<file path="src/rtl/sort_pkg.sv">
// sort_pkg: shared helpers for the wide_sort_pipe odd-even transposition sorter.
//   clog2 - ceiling log2 with a floor of 1, so single-value fields
//           still get one bit.
package sort_pkg;

  function automatic int clog2(input int v);
    int r;
    r = 1;
    while ((1 << r) < v) r = r + 1;
    return r;
  endfunction

endpackage

</file>
<file path="src/rtl/sort_cmp_swap.sv">
// sort_cmp_swap: one compare-exchange cell, purely combinational.
// Lanes are packed {key, tag, idx} with the key in the top N bits.
//   i_lo, i_hi : lanes at positions i and i+1
//   i_desc     : 0 = ascending, 1 = descending
//   o_lo, o_hi : ordered lanes
// Equal keys never swap, which keeps the whole network stable.
module sort_cmp_swap #(
  parameter int N = 4,
  parameter int W = 12
) (
  input  logic [W-1:0] i_lo,
  input  logic [W-1:0] i_hi,
  input  logic         i_desc,
  output logic [W-1:0] o_lo,
  output logic [W-1:0] o_hi
);

  logic [N-1:0] w_klo, w_khi;
  logic         w_swap;

  assign w_klo  = i_lo[W-1 -: N];
  assign w_khi  = i_hi[W-1 -: N];
  assign w_swap = i_desc ? (w_klo < w_khi) : (w_klo > w_khi);
  assign o_lo   = w_swap ? i_hi : i_lo;
  assign o_hi   = w_swap ? i_lo : i_hi;

endmodule

</file>
<file path="src/rtl/wide_sort_pipe.sv">
// wide_sort_pipe: M-stage pipelined odd-even transposition sorter.
//   Clk, Reset          : clock, async active-high reset
//   InValid/InReady     : input handshake; X, XTag, InDesc sampled on accept
//   OutValid/OutReady   : output handshake; Y, YTag, YIdx, YDesc from last stage
//   Count               : vectors currently in flight (0..M)
// Stage s compare-exchanges pairs (i,i+1) with i%2 == s%2, then registers.
// A single global enable stalls every stage together, so occupancy
// can never exceed M.
module wide_sort_pipe
  import sort_pkg::*;
#(
  parameter int N = 4,
  parameter int M = 4,
  parameter int T = 4
) (
  input  logic                  Clk,
  input  logic                  Reset,
  input  logic                  InValid,
  output logic                  InReady,
  input  logic                  InDesc,
  input  logic [N-1:0]          X     [M],
  input  logic [T-1:0]          XTag  [M],
  output logic                  OutValid,
  input  logic                  OutReady,
  output logic [N-1:0]          Y     [M],
  output logic [T-1:0]          YTag  [M],
  output logic [clog2(M)-1:0]   YIdx  [M],
  output logic                  YDesc,
  output logic [clog2(M+1)-1:0] Count
);

  localparam int IW = clog2(M);
  localparam int CW = clog2(M+1);
  localparam int LW = N + T + IW;

  typedef struct packed {
    logic [N-1:0]  key;
    logic [T-1:0]  tag;
    logic [IW-1:0] idx;
  } lane_t;

  logic          w_adv, w_acc, w_dec;
  lane_t         w_src [M][M];   // stage s input lanes
  lane_t         w_nxt [M][M];   // stage s output lanes, pre-register
  logic          w_dsrc [M];
  lane_t         r_lane [M][M];
  logic [M-1:0]  r_vld_pipe;
  logic [M-1:0]  r_desc;
  logic [CW-1:0] r_cnt;

  assign w_adv   = ~r_vld_pipe[M-1] | OutReady;
  assign InReady = w_adv & ~Reset;
  assign w_acc   = InValid & InReady;
  assign w_dec   = r_vld_pipe[M-1] & OutReady;

  for (genvar s = 0; s < M; s++) begin : g_stage
    if (s == 0) begin : g_in
      assign w_dsrc[s] = InDesc;
    end else begin : g_prev
      assign w_dsrc[s] = r_desc[s-1];
    end
    for (genvar i = 0; i < M; i++) begin : g_lane
      if (s == 0) begin : g_ld
        assign w_src[s][i] = lane_t'{X[i], XTag[i], IW'(i)};
      end else begin : g_fw
        assign w_src[s][i] = r_lane[s-1][i];
      end
      if (((i % 2) == (s % 2)) && (i + 1 < M)) begin : g_pair
        sort_cmp_swap #(.N(N), .W(LW)) u_cs (
          .i_lo   (w_src[s][i]),
          .i_hi   (w_src[s][i+1]),
          .i_desc (w_dsrc[s]),
          .o_lo   (w_nxt[s][i]),
          .o_hi   (w_nxt[s][i+1])
        );
      end else if (!((i > 0) && (((i - 1) % 2) == (s % 2)))) begin : g_pass
        // edge lane with no partner this stage
        assign w_nxt[s][i] = w_src[s][i];
      end
    end
  end

  always_ff @(posedge Clk or posedge Reset) begin
    if (Reset) begin
      r_vld_pipe <= '0;
      r_desc     <= '0;
      for (int s = 0; s < M; s++)
        for (int i = 0; i < M; i++)
          r_lane[s][i] <= '0;
    end else if (w_adv) begin
      r_vld_pipe <= {r_vld_pipe[M-2:0], w_acc};
      r_desc     <= {r_desc[M-2:0], InDesc};
      for (int s = 0; s < M; s++)
        for (int i = 0; i < M; i++)
          r_lane[s][i] <= w_nxt[s][i];
    end
  end

  always_ff @(posedge Clk or posedge Reset) begin
    if (Reset) begin
      r_cnt <= '0;
    end else begin
      case ({w_acc, w_dec})
        2'b10:   r_cnt <= r_cnt + 1'b1;
        2'b01:   r_cnt <= r_cnt - 1'b1;
        default: r_cnt <= r_cnt;
      endcase
    end
  end

  for (genvar i = 0; i < M; i++) begin : g_out
    assign Y[i]    = r_lane[M-1][i].key;
    assign YTag[i] = r_lane[M-1][i].tag;
    assign YIdx[i] = r_lane[M-1][i].idx;
  end
  assign OutValid = r_vld_pipe[M-1];
  assign YDesc    = r_desc[M-1];
  assign Count    = r_cnt;

endmodule

</file>
<file path="config.mk">
export PLATFORM = ihp-sg13g2
export DESIGN_NAME = wide_sort_pipe
export DESIGN_NICKNAME = d
export VERILOG_FILES = /design/src/rtl/sort_pkg.sv /design/src/rtl/sort_cmp_swap.sv /design/src/rtl/wide_sort_pipe.sv
export SDC_FILE = /design/constraint.sdc
export NUM_CORES = 1
export LEC_CHECK = 0
export BUFFER_PORTS_ARGS = -buffer_cell sg13g2_buf_1
export CORE_ASPECT_RATIO = 1.4
export CORE_UTILIZATION = 50
export DETAILED_ROUTE_END_ITERATION = 12
export PLACE_DENSITY = 0.76
export SYNTH_ARGS = -nofsm -noshare
export SYNTH_HDL_FRONTEND = slang
export SYNTH_SLANG_ARGS = --single-unit
</file>
<file path="constraint.sdc">
create_clock -name Clk -period 6.6 [get_ports Clk]
set_input_delay 0.66 -clock Clk [delete_from_list [all_inputs] [get_ports Clk]]
set_output_delay 0.66 -clock Clk [all_outputs]
set_load 0.01 [all_outputs]
</file>
==> metrics, run 1 <==
CTS tree=built; CTS Hold Buffers Added=0; worst-path cell chain=buf_1 > inv_1 > buf_1 > buf_1 > buf_1 > buf_1 > buf_1 > buf_1 > buf_1; Worst Skew=0.0117 ns; final setup violating endpoints=0; Crit-path slowest cell=buf_1; worst vdd ir=0.00295 V; CTS max path bufs=3; antenna cells=0; critical path class=primary input to asynchronous set/reset pin; Synth Cell Area=15300 µm²; htree depth=5; Final HPWL DP=16800 µm; area grow syn2layout=12.1%; chip height=242 µm; CP most frequent cell=buf_1; drt drc=0; routing usage on Metal2=0.176; antenna viol nets, final=0; Seq/Total Area, Yosys=0.534; Slew @ Worst Pin=0.525 ns; largest net degree at the start of global routing=17; gpl congestion=0.485; PwrDens=271 nW/µm²; hold crit path type=flop to flop; warnings from Yosys=1; RSZ-0062 raised after global routing=false; Mapped Cells=749; relative slew slack=0.791; hold path depth=1; critical-path maximum fanout=8; number of setup buffers added after CTS=0; Worst R2R End=YIdx[2]; Combinational Power Share=0.297; drt pass-1 iters=6; pins over their fanout limit=1; most crowded layer after global routing=Metal2; failing checks=fanout limit; root buf cell=buf_8; cts bufs inserted=49; post-DR wirelength/cell=25.2 µm; Net Switching=0.00107 W; beginning of the worst hold path=Count[2]; cell internal pwr=0.00357 W; Seq cells post-synth=167; CP max stage delay=0.24 ns; critical path launch point type=primary input; Ports=83; die area=44300 µm²; Clock transition at path regs=0.03 ns; power share of the clock group=0.223; fmax=473 MHz; # rows=54; CP required=6.79 ns; endpoints failing hold=0; Max Slew Vio Count=0; Iter 0 DRT Violations=192; All-Layer GR Usage=0.0680; FF-to-FF setup slack=4.79 ns; crit path time final=2.11 ns; placed cell count=815; Metal4 layer usage reported by global route=0.000914; period utilization=0.320; Clock Latency Late Sink=0.37 ns; syn_nets=786; initial antenna violation count=0; global-route wire length before repair=35400 µm; Layout Cells excl Fill=871; max_cap viols=0; Starting Density=0.509; post-cts repair resize count=0; vias in the first global route=5523; Net Sw Frac=0.231; status=finished with violations; Netlist cell types=33; Worst R2R Start=r_lane[56]; I/O Buffers=82; Metal3 usage=0.103; Crit. End Element=asynchronous set/reset pin; setup_tns=0 ns; via count=5218; chip width=183 µm; Nets=903; core box area=30100 µm²; Arrival @ worst endpoint=2.30 ns; CTS Sinks=167; grt ovf=0; Reg power frac=0.479; worst-case reg-to-reg path depth=8; Leak=937 nW; well tap count=0; layout cell share with drive strength beyond 1=0.0654; syn_area_per_cell=20.4 µm²; commonest non-fill, non-tap cells in the layout=200 x mux2_1, 167 x dfrbpq_1, 154 x buf_1; Via density=5.99; Detailed Route WL=21900 µm; commonest non-fill, non-tap cell in the layout=mux2_1; Hold Path Sink=Count[2]
cell type report:
type                            count  area, µm²
Timing Repair Buffer              154       1120
Sequential cell                   167       8180
Clock buffer                       49       1500
Fill cell                        1514      12900
Multi-Input combinational cell    462       6140
Clock inverter                      7       38.1
Inverter                           32        174
logic make-up after synthesis:
kind of cell | Yosys count | share of synthesized area
buf+inv | 120 | 0.0646
mux | 200 | 0.237
xor+xnor | 16 | 0.0152
flops | 167 | 0.534
simple gates | 143 | 0.0819
compound gates | 103 | 0.0669
sequential cells by signal (all words and copies together), names as in the netlist:
signal,count
YTag,16
r_vld_pipe,4
r_desc,4
Count,3
r_lane,116
Y,16
YIdx,8
through the flow:
step	total power [W]	util	cell area [µm²]	setup WS, ns	hold slack, ns
2_1_floorplan	0.00344	-	15300	2.56	0.260
3_3_place_gp	0.00360	0.519	15600	4.14	0.270
3_5_place_dp	0.00363	0.519	15600	4.11	0.274
4_1_cts	0.00468	0.570	17200	4.49	0.281
5_1_grt	0.00488	0.570	17200	4.36	0.293
6_report	0.00464	0.570	17200	4.49	0.277
how the worst max path moves through the flow:
stage / start / to / cells after the start
global placement: Reset / YIdx[0] / 9
detailed placement: Reset / YTag[0] / 9
finish: Reset / YTag[0] / 9
floorplan: Reset / Count[2] / 5
CTS: Reset / YTag[0] / 9
global route: Reset / YTag[1] / 9
cells in the mapped netlist, drive strengths merged:
cell,instances,share of area
o21ai,49,0.029
nor2b,16,0.0095
nand2,38,0.018
buf,88,0.053
dfrbpq,167,0.53
nor4,7,0.0064
a21oi,24,0.015
nand4,4,0.0028
nand2b,18,0.011
nand3,9,0.0053
or3,1,0.00083
a221oi,5,0.0047
inv,32,0.011
xor2,7,0.0066
and2,1,0.00059
and3,1,0.00083
nor2,31,0.015
a21o,7,0.0058
xnor2,9,0.0085
or2,4,0.0024
nor3,9,0.0058
mux2,200,0.24
nand3b,4,0.0033
a22oi,18,0.013
power by group through the flow:
stage          clock network (W)  registers (W)  logic (W)
2_1_floorplan                  0        0.00216    0.00127
3_3_place_gp                   0        0.00224    0.00137
3_5_place_dp                   0        0.00224    0.00139
4_1_cts                  0.00105        0.00224    0.00140
5_1_grt                  0.00109        0.00228    0.00151
6_report                 0.00104        0.00223    0.00138
layer usage:
metal	wire length [µm]	part of all wire	vias up
Metal4	285	0.013	0
Metal2	12200	0.55	2219
Metal5	0	0	-
Metal1	-	-	2949
Metal3	9490	0.43	50
critical path, delay by kind of cell:
kind,cells,cell delay [ns]
buffers and inverters,9,1.65
(Power assumes the default switching activity.)
==> run 2, diff against run 1 <==
Clock period 6.6 ns to 2.1 ns, I/O delays scaled along.
==> run 2 against run 1 <==
The flow still finishes with violations (fanout limit). First-iteration DRC count increased by 1.6%. Critical path depth down 1. Via count up 1.2%. Global-route usage rose by 0.051 points. Core utilization is 0.39 points higher. Critical path type is now flop to flop. Critical endpoint is now YTag[4].
==> metrics, run 2 (synthesis gave the netlist of run 1 again) <==
number of setup buffers added after CTS=0 (unchanged); WL Metal4=356 µm (+25%); I/O Buffers=82 (unchanged); Crit. End Element=flop; drt pass-1 iters=4 (-2); CTS Sinks=167 (unchanged); Max Slew Vio Count=0 (unchanged); vias in the first global route=5594 (+1.3%); cell internal pwr=0.0113 W (+220%); Starting Density=0.509 (unchanged); via count=5279 (+1.2%); hold path depth=3 (+2); Critical path destination=YTag[4]; antenna viol nets, final=0 (unchanged); crit path from=r_lane[56]; max FFs per register=116 (unchanged); CP required=2.35 ns (-4.44 ns); Crit-path slowest cell=o21ai_1; Iter 0 DRT Violations=195 (+1.6%); Worst R2R End=YTag[4]; final setup violating endpoints=0 (unchanged); post-cts repair resize count=0 (unchanged); htree depth=5 (unchanged); critical path class=flop to flop; chip height=242 µm (unchanged); core box area=30100 µm² (unchanged); FF-to-FF setup slack=0.41 ns (-4.38 ns); commonest non-fill, non-tap cell in the layout=mux2_1; Final Instance Area=17300 µm² (+0.68%); fmax=593 MHz; CP max stage delay=0.26 ns (+0.02 ns); relative slew slack=0.854 (+0.0638); Net Sw Frac=0.231 (about the same); critical-path maximum fanout=8 (unchanged); CP most frequent cell=mux2_1; crit path time final=1.69 ns; gpl congestion=0.495 (+2.0%); CTS tree=built; failing checks=fanout limit; commonest non-fill, non-tap cells in the layout=200 x mux2_1, 167 x dfrbpq_1, 159 x buf_1; Reg power frac=0.477 (-0.002); Net Switching=0.00338 W (+220%); RSZ-0062 raised after global routing=false; setup_tns=0 ns (unchanged); Leak=929 nW (-0.86%); Detailed Route WL=22200 µm (+1.3%); grt ovf=0 (unchanged); PwrDens=848 nW/µm² (+210%); endpoints failing hold=0 (unchanged); layout cell share with drive strength beyond 1=0.0736 (+0.00817); worst-case reg-to-reg path depth=8 (unchanged); Worst Skew=0.0101 ns (-0.00162 ns); Worst R2R Start=r_lane[56]; CTS Hold Buffers Added=0 (unchanged); Arrival @ worst endpoint=1.93 ns (-0.37 ns); post-DR wirelength/cell=25.2 µm (about the same); cts bufs inserted=49 (unchanged); Combinational Power Share=0.301 (+0.004); chip width=183 µm (unchanged); status=finished with violations; Ports=83 (unchanged); Final HPWL DP=16900 µm (+0.76%); largest net degree at the start of global routing=17 (unchanged); well tap count=0 (unchanged); Clock transition at path regs=0.03 ns (about the same); Clock Latency Late Sink=0.37 ns (about the same); root buf cell=buf_8; area grow syn2layout=12.8%; Top reg by flops=r_lane; die area=44300 µm² (unchanged); Nets=915 (+1.3%); Slew @ Worst Pin=0.365 ns (-0.160 ns); hold crit path type=primary input to flop; CTS max path bufs=3 (unchanged); max_cap viols=0 (unchanged); Metal3 WL=9560 µm (+0.74%); power share of the clock group=0.222 (about the same); global-route wire length before repair=35400 µm (about the same); WL Metal2=12300 µm (+1.2%); Layout Cells excl Fill=883 (+1.4%); critical path launch point type=flop; drt drc=0 (unchanged); final-layout fill cell count=1531 (+1.1%); period utilization=0.804; initial antenna violation count=0 (unchanged); antenna cells=0 (unchanged); Area after DPL=15700 µm² (+0.74%); # rows=54 (unchanged); worst vdd ir=0.00933 V (+220%); pins over their fanout limit=1 (unchanged); worst-path cell chain=nor2b_1 > nand2_1 > a22oi_1 > mux2_1 > o21ai_1 > buf_2 > mux2_1 > mux2_1; Via density=5.98 (-0.21%); All-Layer GR Usage=0.0685 (+0.000510); placed cell count=827 (+1.5%); fin util=0.574 (+0.00386)
==> run 2: changes by cell type in the layout (fill, tap and decap cells not counted), sizes merged <==
cell / delta
buf: +12
==> run 2: area by class of cell <==
class,instances,area [µm²],share of cell area
clock buffer,49,1500,0.0871
clock inverter,7,38.1,0.00221
inverter,32,180,0.0104
multi-input combinational,462,6140,0.355
sequential,167,8180,0.474
timing repair buffer,166,1230,0.0711
==> run 2: power by group through the flow <==
stage	Clock [W]	Combinational [W]	Sequential, W
global placement	0	0.00436	0.00702
finish	0.00325	0.00441	0.00698
global route	0.00343	0.00481	0.00715
floorplan	0	0.00400	0.00676
detailed placement	0	0.00442	0.00705
CTS	0.00329	0.00445	0.00702
==> run 2: how the worst min path moves through the flow <==
stage | slack (ns) | from | to
6_report | 0.06 | XTag[14] | r_lane[144]
5_1_grt | 0.03 | XTag[12] | r_lane[142]
4_1_cts | 0.03 | XTag[14] | r_lane[144]
3_5_place_dp | 0.27 | Count[2] | Count[2]
3_3_place_gp | 0.27 | Count[2] | Count[2]
2_1_floorplan | 0.26 | YIdx[7] | YIdx[7]
==> run 2: routing by layer <==
layer | global-route usage | part of all wire | up-vias
Metal5 | 0 | 0 | -
Metal3 | 0.105 | 0.43 | 45
Metal4 | 0.000305 | 0.016 | 0
Metal1 | - | - | 2972
Metal2 | 0.176 | 0.55 | 2262
==> run 2: worst max-delay path, delay by kind of cell, from the launching register on <==
kind / cells / cell delay [ns]
muxes: 3 / 0.52
AOI/OAI and AO/OA: 2 / 0.36
DFF: 1 / 0.23
buffers and inverters: 1 / 0.23
and+or+nand+nor: 2 / 0.22
==> run 2: stage by stage <==
step	worst slack, ns	total power (W)	hold slack (ns)
finish	0.412	0.0146	0.0558
floorplan	0.567	0.0108	0.260
detailed placement	0.436	0.0115	0.275
global placement	0.464	0.0114	0.267
global route	0.303	0.0154	0.0343
CTS	0.403	0.0148	0.0338
==> run 3, diff against run 2 <==
Settings changed: ABC_AREA set to 1, PLACE_DENSITY 0.76 to 0.78.
Clock period 2.1 ns to 1.45 ns, I/O delays scaled along.
==> run 3 against run 2 <==
Total power grew 53%. Flip-flop and latch count is the same. Synthesized cell count grew 54%. Clock skew grew 0.0051 ns. Die area grew 8.3%. Setup slack lost 0.28 ns. Largest cell class unchanged. Largest power group unchanged. The flow still finishes with violations (fanout limit).
==> metrics, run 3 <==
status=finished with violations; failing checks=fanout limit; fmax=762 MHz (+29%); layout cell share with drive strength beyond 1=0.145 (+0.0717); All-Layer GR Usage=0.0821 (+0.0136); hold path depth=3 (unchanged); initial antenna violation count=0 (unchanged); beginning of the worst hold path=X[12]; synth top area cells=dfrbpq_1 49%, nand2_1 13%, nand3_1 12%; critical path launch point type=flop; antenna viol nets, final=0 (unchanged); CP max stage delay=0.23 ns (-0.03 ns); worst-case reg-to-reg path depth=12 (+4); Metal3 WL=11500 µm (+21%); Synth Flop Type=dfrbpq_1; max FFs per register=116 (unchanged); hold_ws=0.0368 ns (-0.0190 ns); CTS Sinks=167 (unchanged); largest area contributor in the netlist=dfrbpq_1; grt ovf=0 (unchanged); critical path class=flop to flop; Top Metal Used=Metal4; FF+latch area=8180 µm² (unchanged); Detailed Route WL=29200 µm (+31%); Ports=83 (unchanged); Netlist cell types=24 (-27%); Reg power frac=0.450 (-0.027); CP required=1.70 ns (-0.65 ns); Mapped Cells=1154 (+54%); worst-path cell chain=inv_4 > nand2_1 > o21ai_1 > nor2_1 > nand2_1 > nand2_1 > nand2_2 > nand2_2 > buf_1 > nand2_2 > nand3_1 > nand2_1; Clock Latency Late Sink=0.37 ns (about the same); WL Metal4=1450 µm (+310%); FF-to-FF setup slack=0.14 ns (-0.28 ns); Net Sw Frac=0.307 (+0.0764); well tap count=0 (unchanged); Final Worst Setup Slack=0.137 ns (-0.275 ns); Combinational Power Share=0.338 (+0.037); top cells by count, synth=299 x nand2_1, 227 x nand3_1, 167 x dfrbpq_1; syn_area_per_cell=14.6 µm² (-29%); gpl congestion=0.523 (+5.7%); CTS max path bufs=3 (unchanged); chip width=190 µm (+3.9%); drt drc=0 (unchanged); via count=7730 (+46%); drt pass-1 iters=5 (+1); crit path time final=1.31 ns (-0.375 ns); chip height=252 µm (+4.2%); CP bufs+invs=2 (+1); Tot Pwr=0.0225 W (+53%); most frequent cell after synthesis=nand2_1; syn_nets=1191 (+52%); root buf cell=buf_8; CTS tree=built; I/O Buffers=82 (unchanged); period utilization=0.905 (+0.102); Top reg by flops=r_lane; cell internal pwr=0.0156 W (+38%); Crit. End Element=flop; # rows=57 (+5.6%); Worst R2R End=r_lane[74]; Starting Density=0.506 (-0.00343); htree depth=5 (unchanged); pins over their fanout limit=1 (unchanged); cts bufs inserted=49 (unchanged); final-layout fill cell count=1808 (+18%); post-DR wirelength/cell=21.8 µm (-13%); Leak=1010 nW (+8.9%); Worst Skew=0.0152 ns (+0.00512 ns); Arrival @ worst endpoint=1.56 ns (-0.37 ns); Crit-path slowest cell=buf_1; warnings from Yosys=1 (unchanged); largest net degree at the start of global routing=17 (unchanged); Slew @ Worst Pin=0.233 ns (-0.132 ns); commonest non-fill, non-tap cell in the layout=nand2_1; worst vdd ir=0.0422 V (+350%); PwrDens=1180 nW/µm² (+39%); power share of the clock group=0.211 (-0.011); Yosys top cell area share=0.486 (-0.0485); number of setup buffers added after CTS=0 (unchanged); pre-CTS WS=0.175 ns (-0.261 ns); CP most frequent cell=nand2_1; WL Metal2=16200 µm (+31%); Nets=1367 (+49%); Synth Cell Area=16800 µm² (+10%); critical-path maximum fanout=8 (unchanged); Crit path max-delay family=simple AND/OR/NAND/NOR gates; Net Switching=0.00690 W (+100%); Final HPWL DP=22800 µm (+35%); RSZ-0062 raised after global routing=false; Multi-input gate area=6710 µm² (+9.3%); Hold Path Sink=r_lane[146]; Max Slew Vio Count=0 (unchanged); max_cap viols=0 (unchanged); endpoints failing hold=0 (unchanged); vias in the first global route=7650 (+37%); placed cell count=1269 (+53%); Iter 0 DRT Violations=386 (+98%); Seq cells post-synth=167 (unchanged); core box area=33300 µm² (+11%); commonest non-fill, non-tap cells in the layout=299 x nand2_1, 227 x nand3_1, 198 x buf_1; setup_tns=0 ns (unchanged); Clock transition at path regs=0.03 ns (about the same); relative slew slack=0.907 (+0.0528); Via density=5.79 (-3.1%); Stages on worst setup path=12 (+4); area grow syn2layout=13.4%; final setup violating endpoints=0 (unchanged); die area=47900 µm² (+8.3%); Worst R2R Start=r_lane[107]; Layout Cells excl Fill=1335 (+51%); hold crit path type=primary input to flop; global-route wire length before repair=47100 µm (+33%); antenna cells=0 (unchanged); Seq/Total Area, Yosys=0.486 (-0.0485)
## run 3: power by group through the flow
stage	clock network (W)	logic (W)	registers, W
5_1_grt	0.00500	0.00860	0.0103
6_report	0.00475	0.00760	0.0101
4_1_cts	0.00479	0.00760	0.0102
3_3_place_gp	0	0.00734	0.0101
3_5_place_dp	0	0.00750	0.0102
2_1_floorplan	0	0.00642	0.00996
## run 3: per-layer routing
metal,GRT usage,vias to the layer above
Metal1,-,4136
Metal2,0.222,3370
Metal3,0.115,224
Metal4,0.00183,0
Metal5,0,-
## run 3: layout make-up
type / instances / area share
Timing Repair Buffer: 235 / 0.100
Clock inverter: 7 / 0.00200
Sequential cell: 167 / 0.429
Inverter: 117 / 0.0383
Clock buffer: 49 / 0.0788
Multi-Input combinational cell: 760 / 0.352
## run 3: what timing repair did
item	CTS	global route
setup endpoints to repair	0	2
endpoints found under the hold margin	10	0
hold buffers	10	0
gates resized for setup	0	2
## run 3: stage by stage
stage               cell area, µm²   util
floorplan                    16800      -
global placement             17400  0.522
detailed placement           17400  0.522
CTS                          19100  0.573
global route                 19100  0.573
finish                       19100  0.573
## run 3: worst max path at each step
stage | start | endpoint | slack [ns]
floorplan | Reset | Count[0] | 0.37
global placement | r_vld_pipe[3] | r_lane[154] | 0.22
detailed placement | r_lane[107] | r_lane[74] | 0.18
CTS | r_lane[68] | Y[9] | 0.15
global route | r_lane[109] | r_lane[78] | 0.0009
finish | r_lane[107] | r_lane[74] | 0.14
## run 3: cells by family after synthesis
| group | synth area share |
|---|---|
| AO/OA/AOI/OAI | 0.0253 |
| XOR/XNOR | 0.00948 |
| multiplexers | 0.0216 |
| AND/OR/NAND/NOR | 0.342 |
| flip-flops | 0.486 |
| buffers and inverters | 0.115 |
## run 3: worst register-to-register path, delay by kind of cell (launching register included)
family / cells / stage delay [ns]
DFF: 1 / 0.21
and+or+nand+nor: 9 / 0.63
buffers and inverters: 2 / 0.28
AOI/OAI and AO/OA: 1 / 0.07
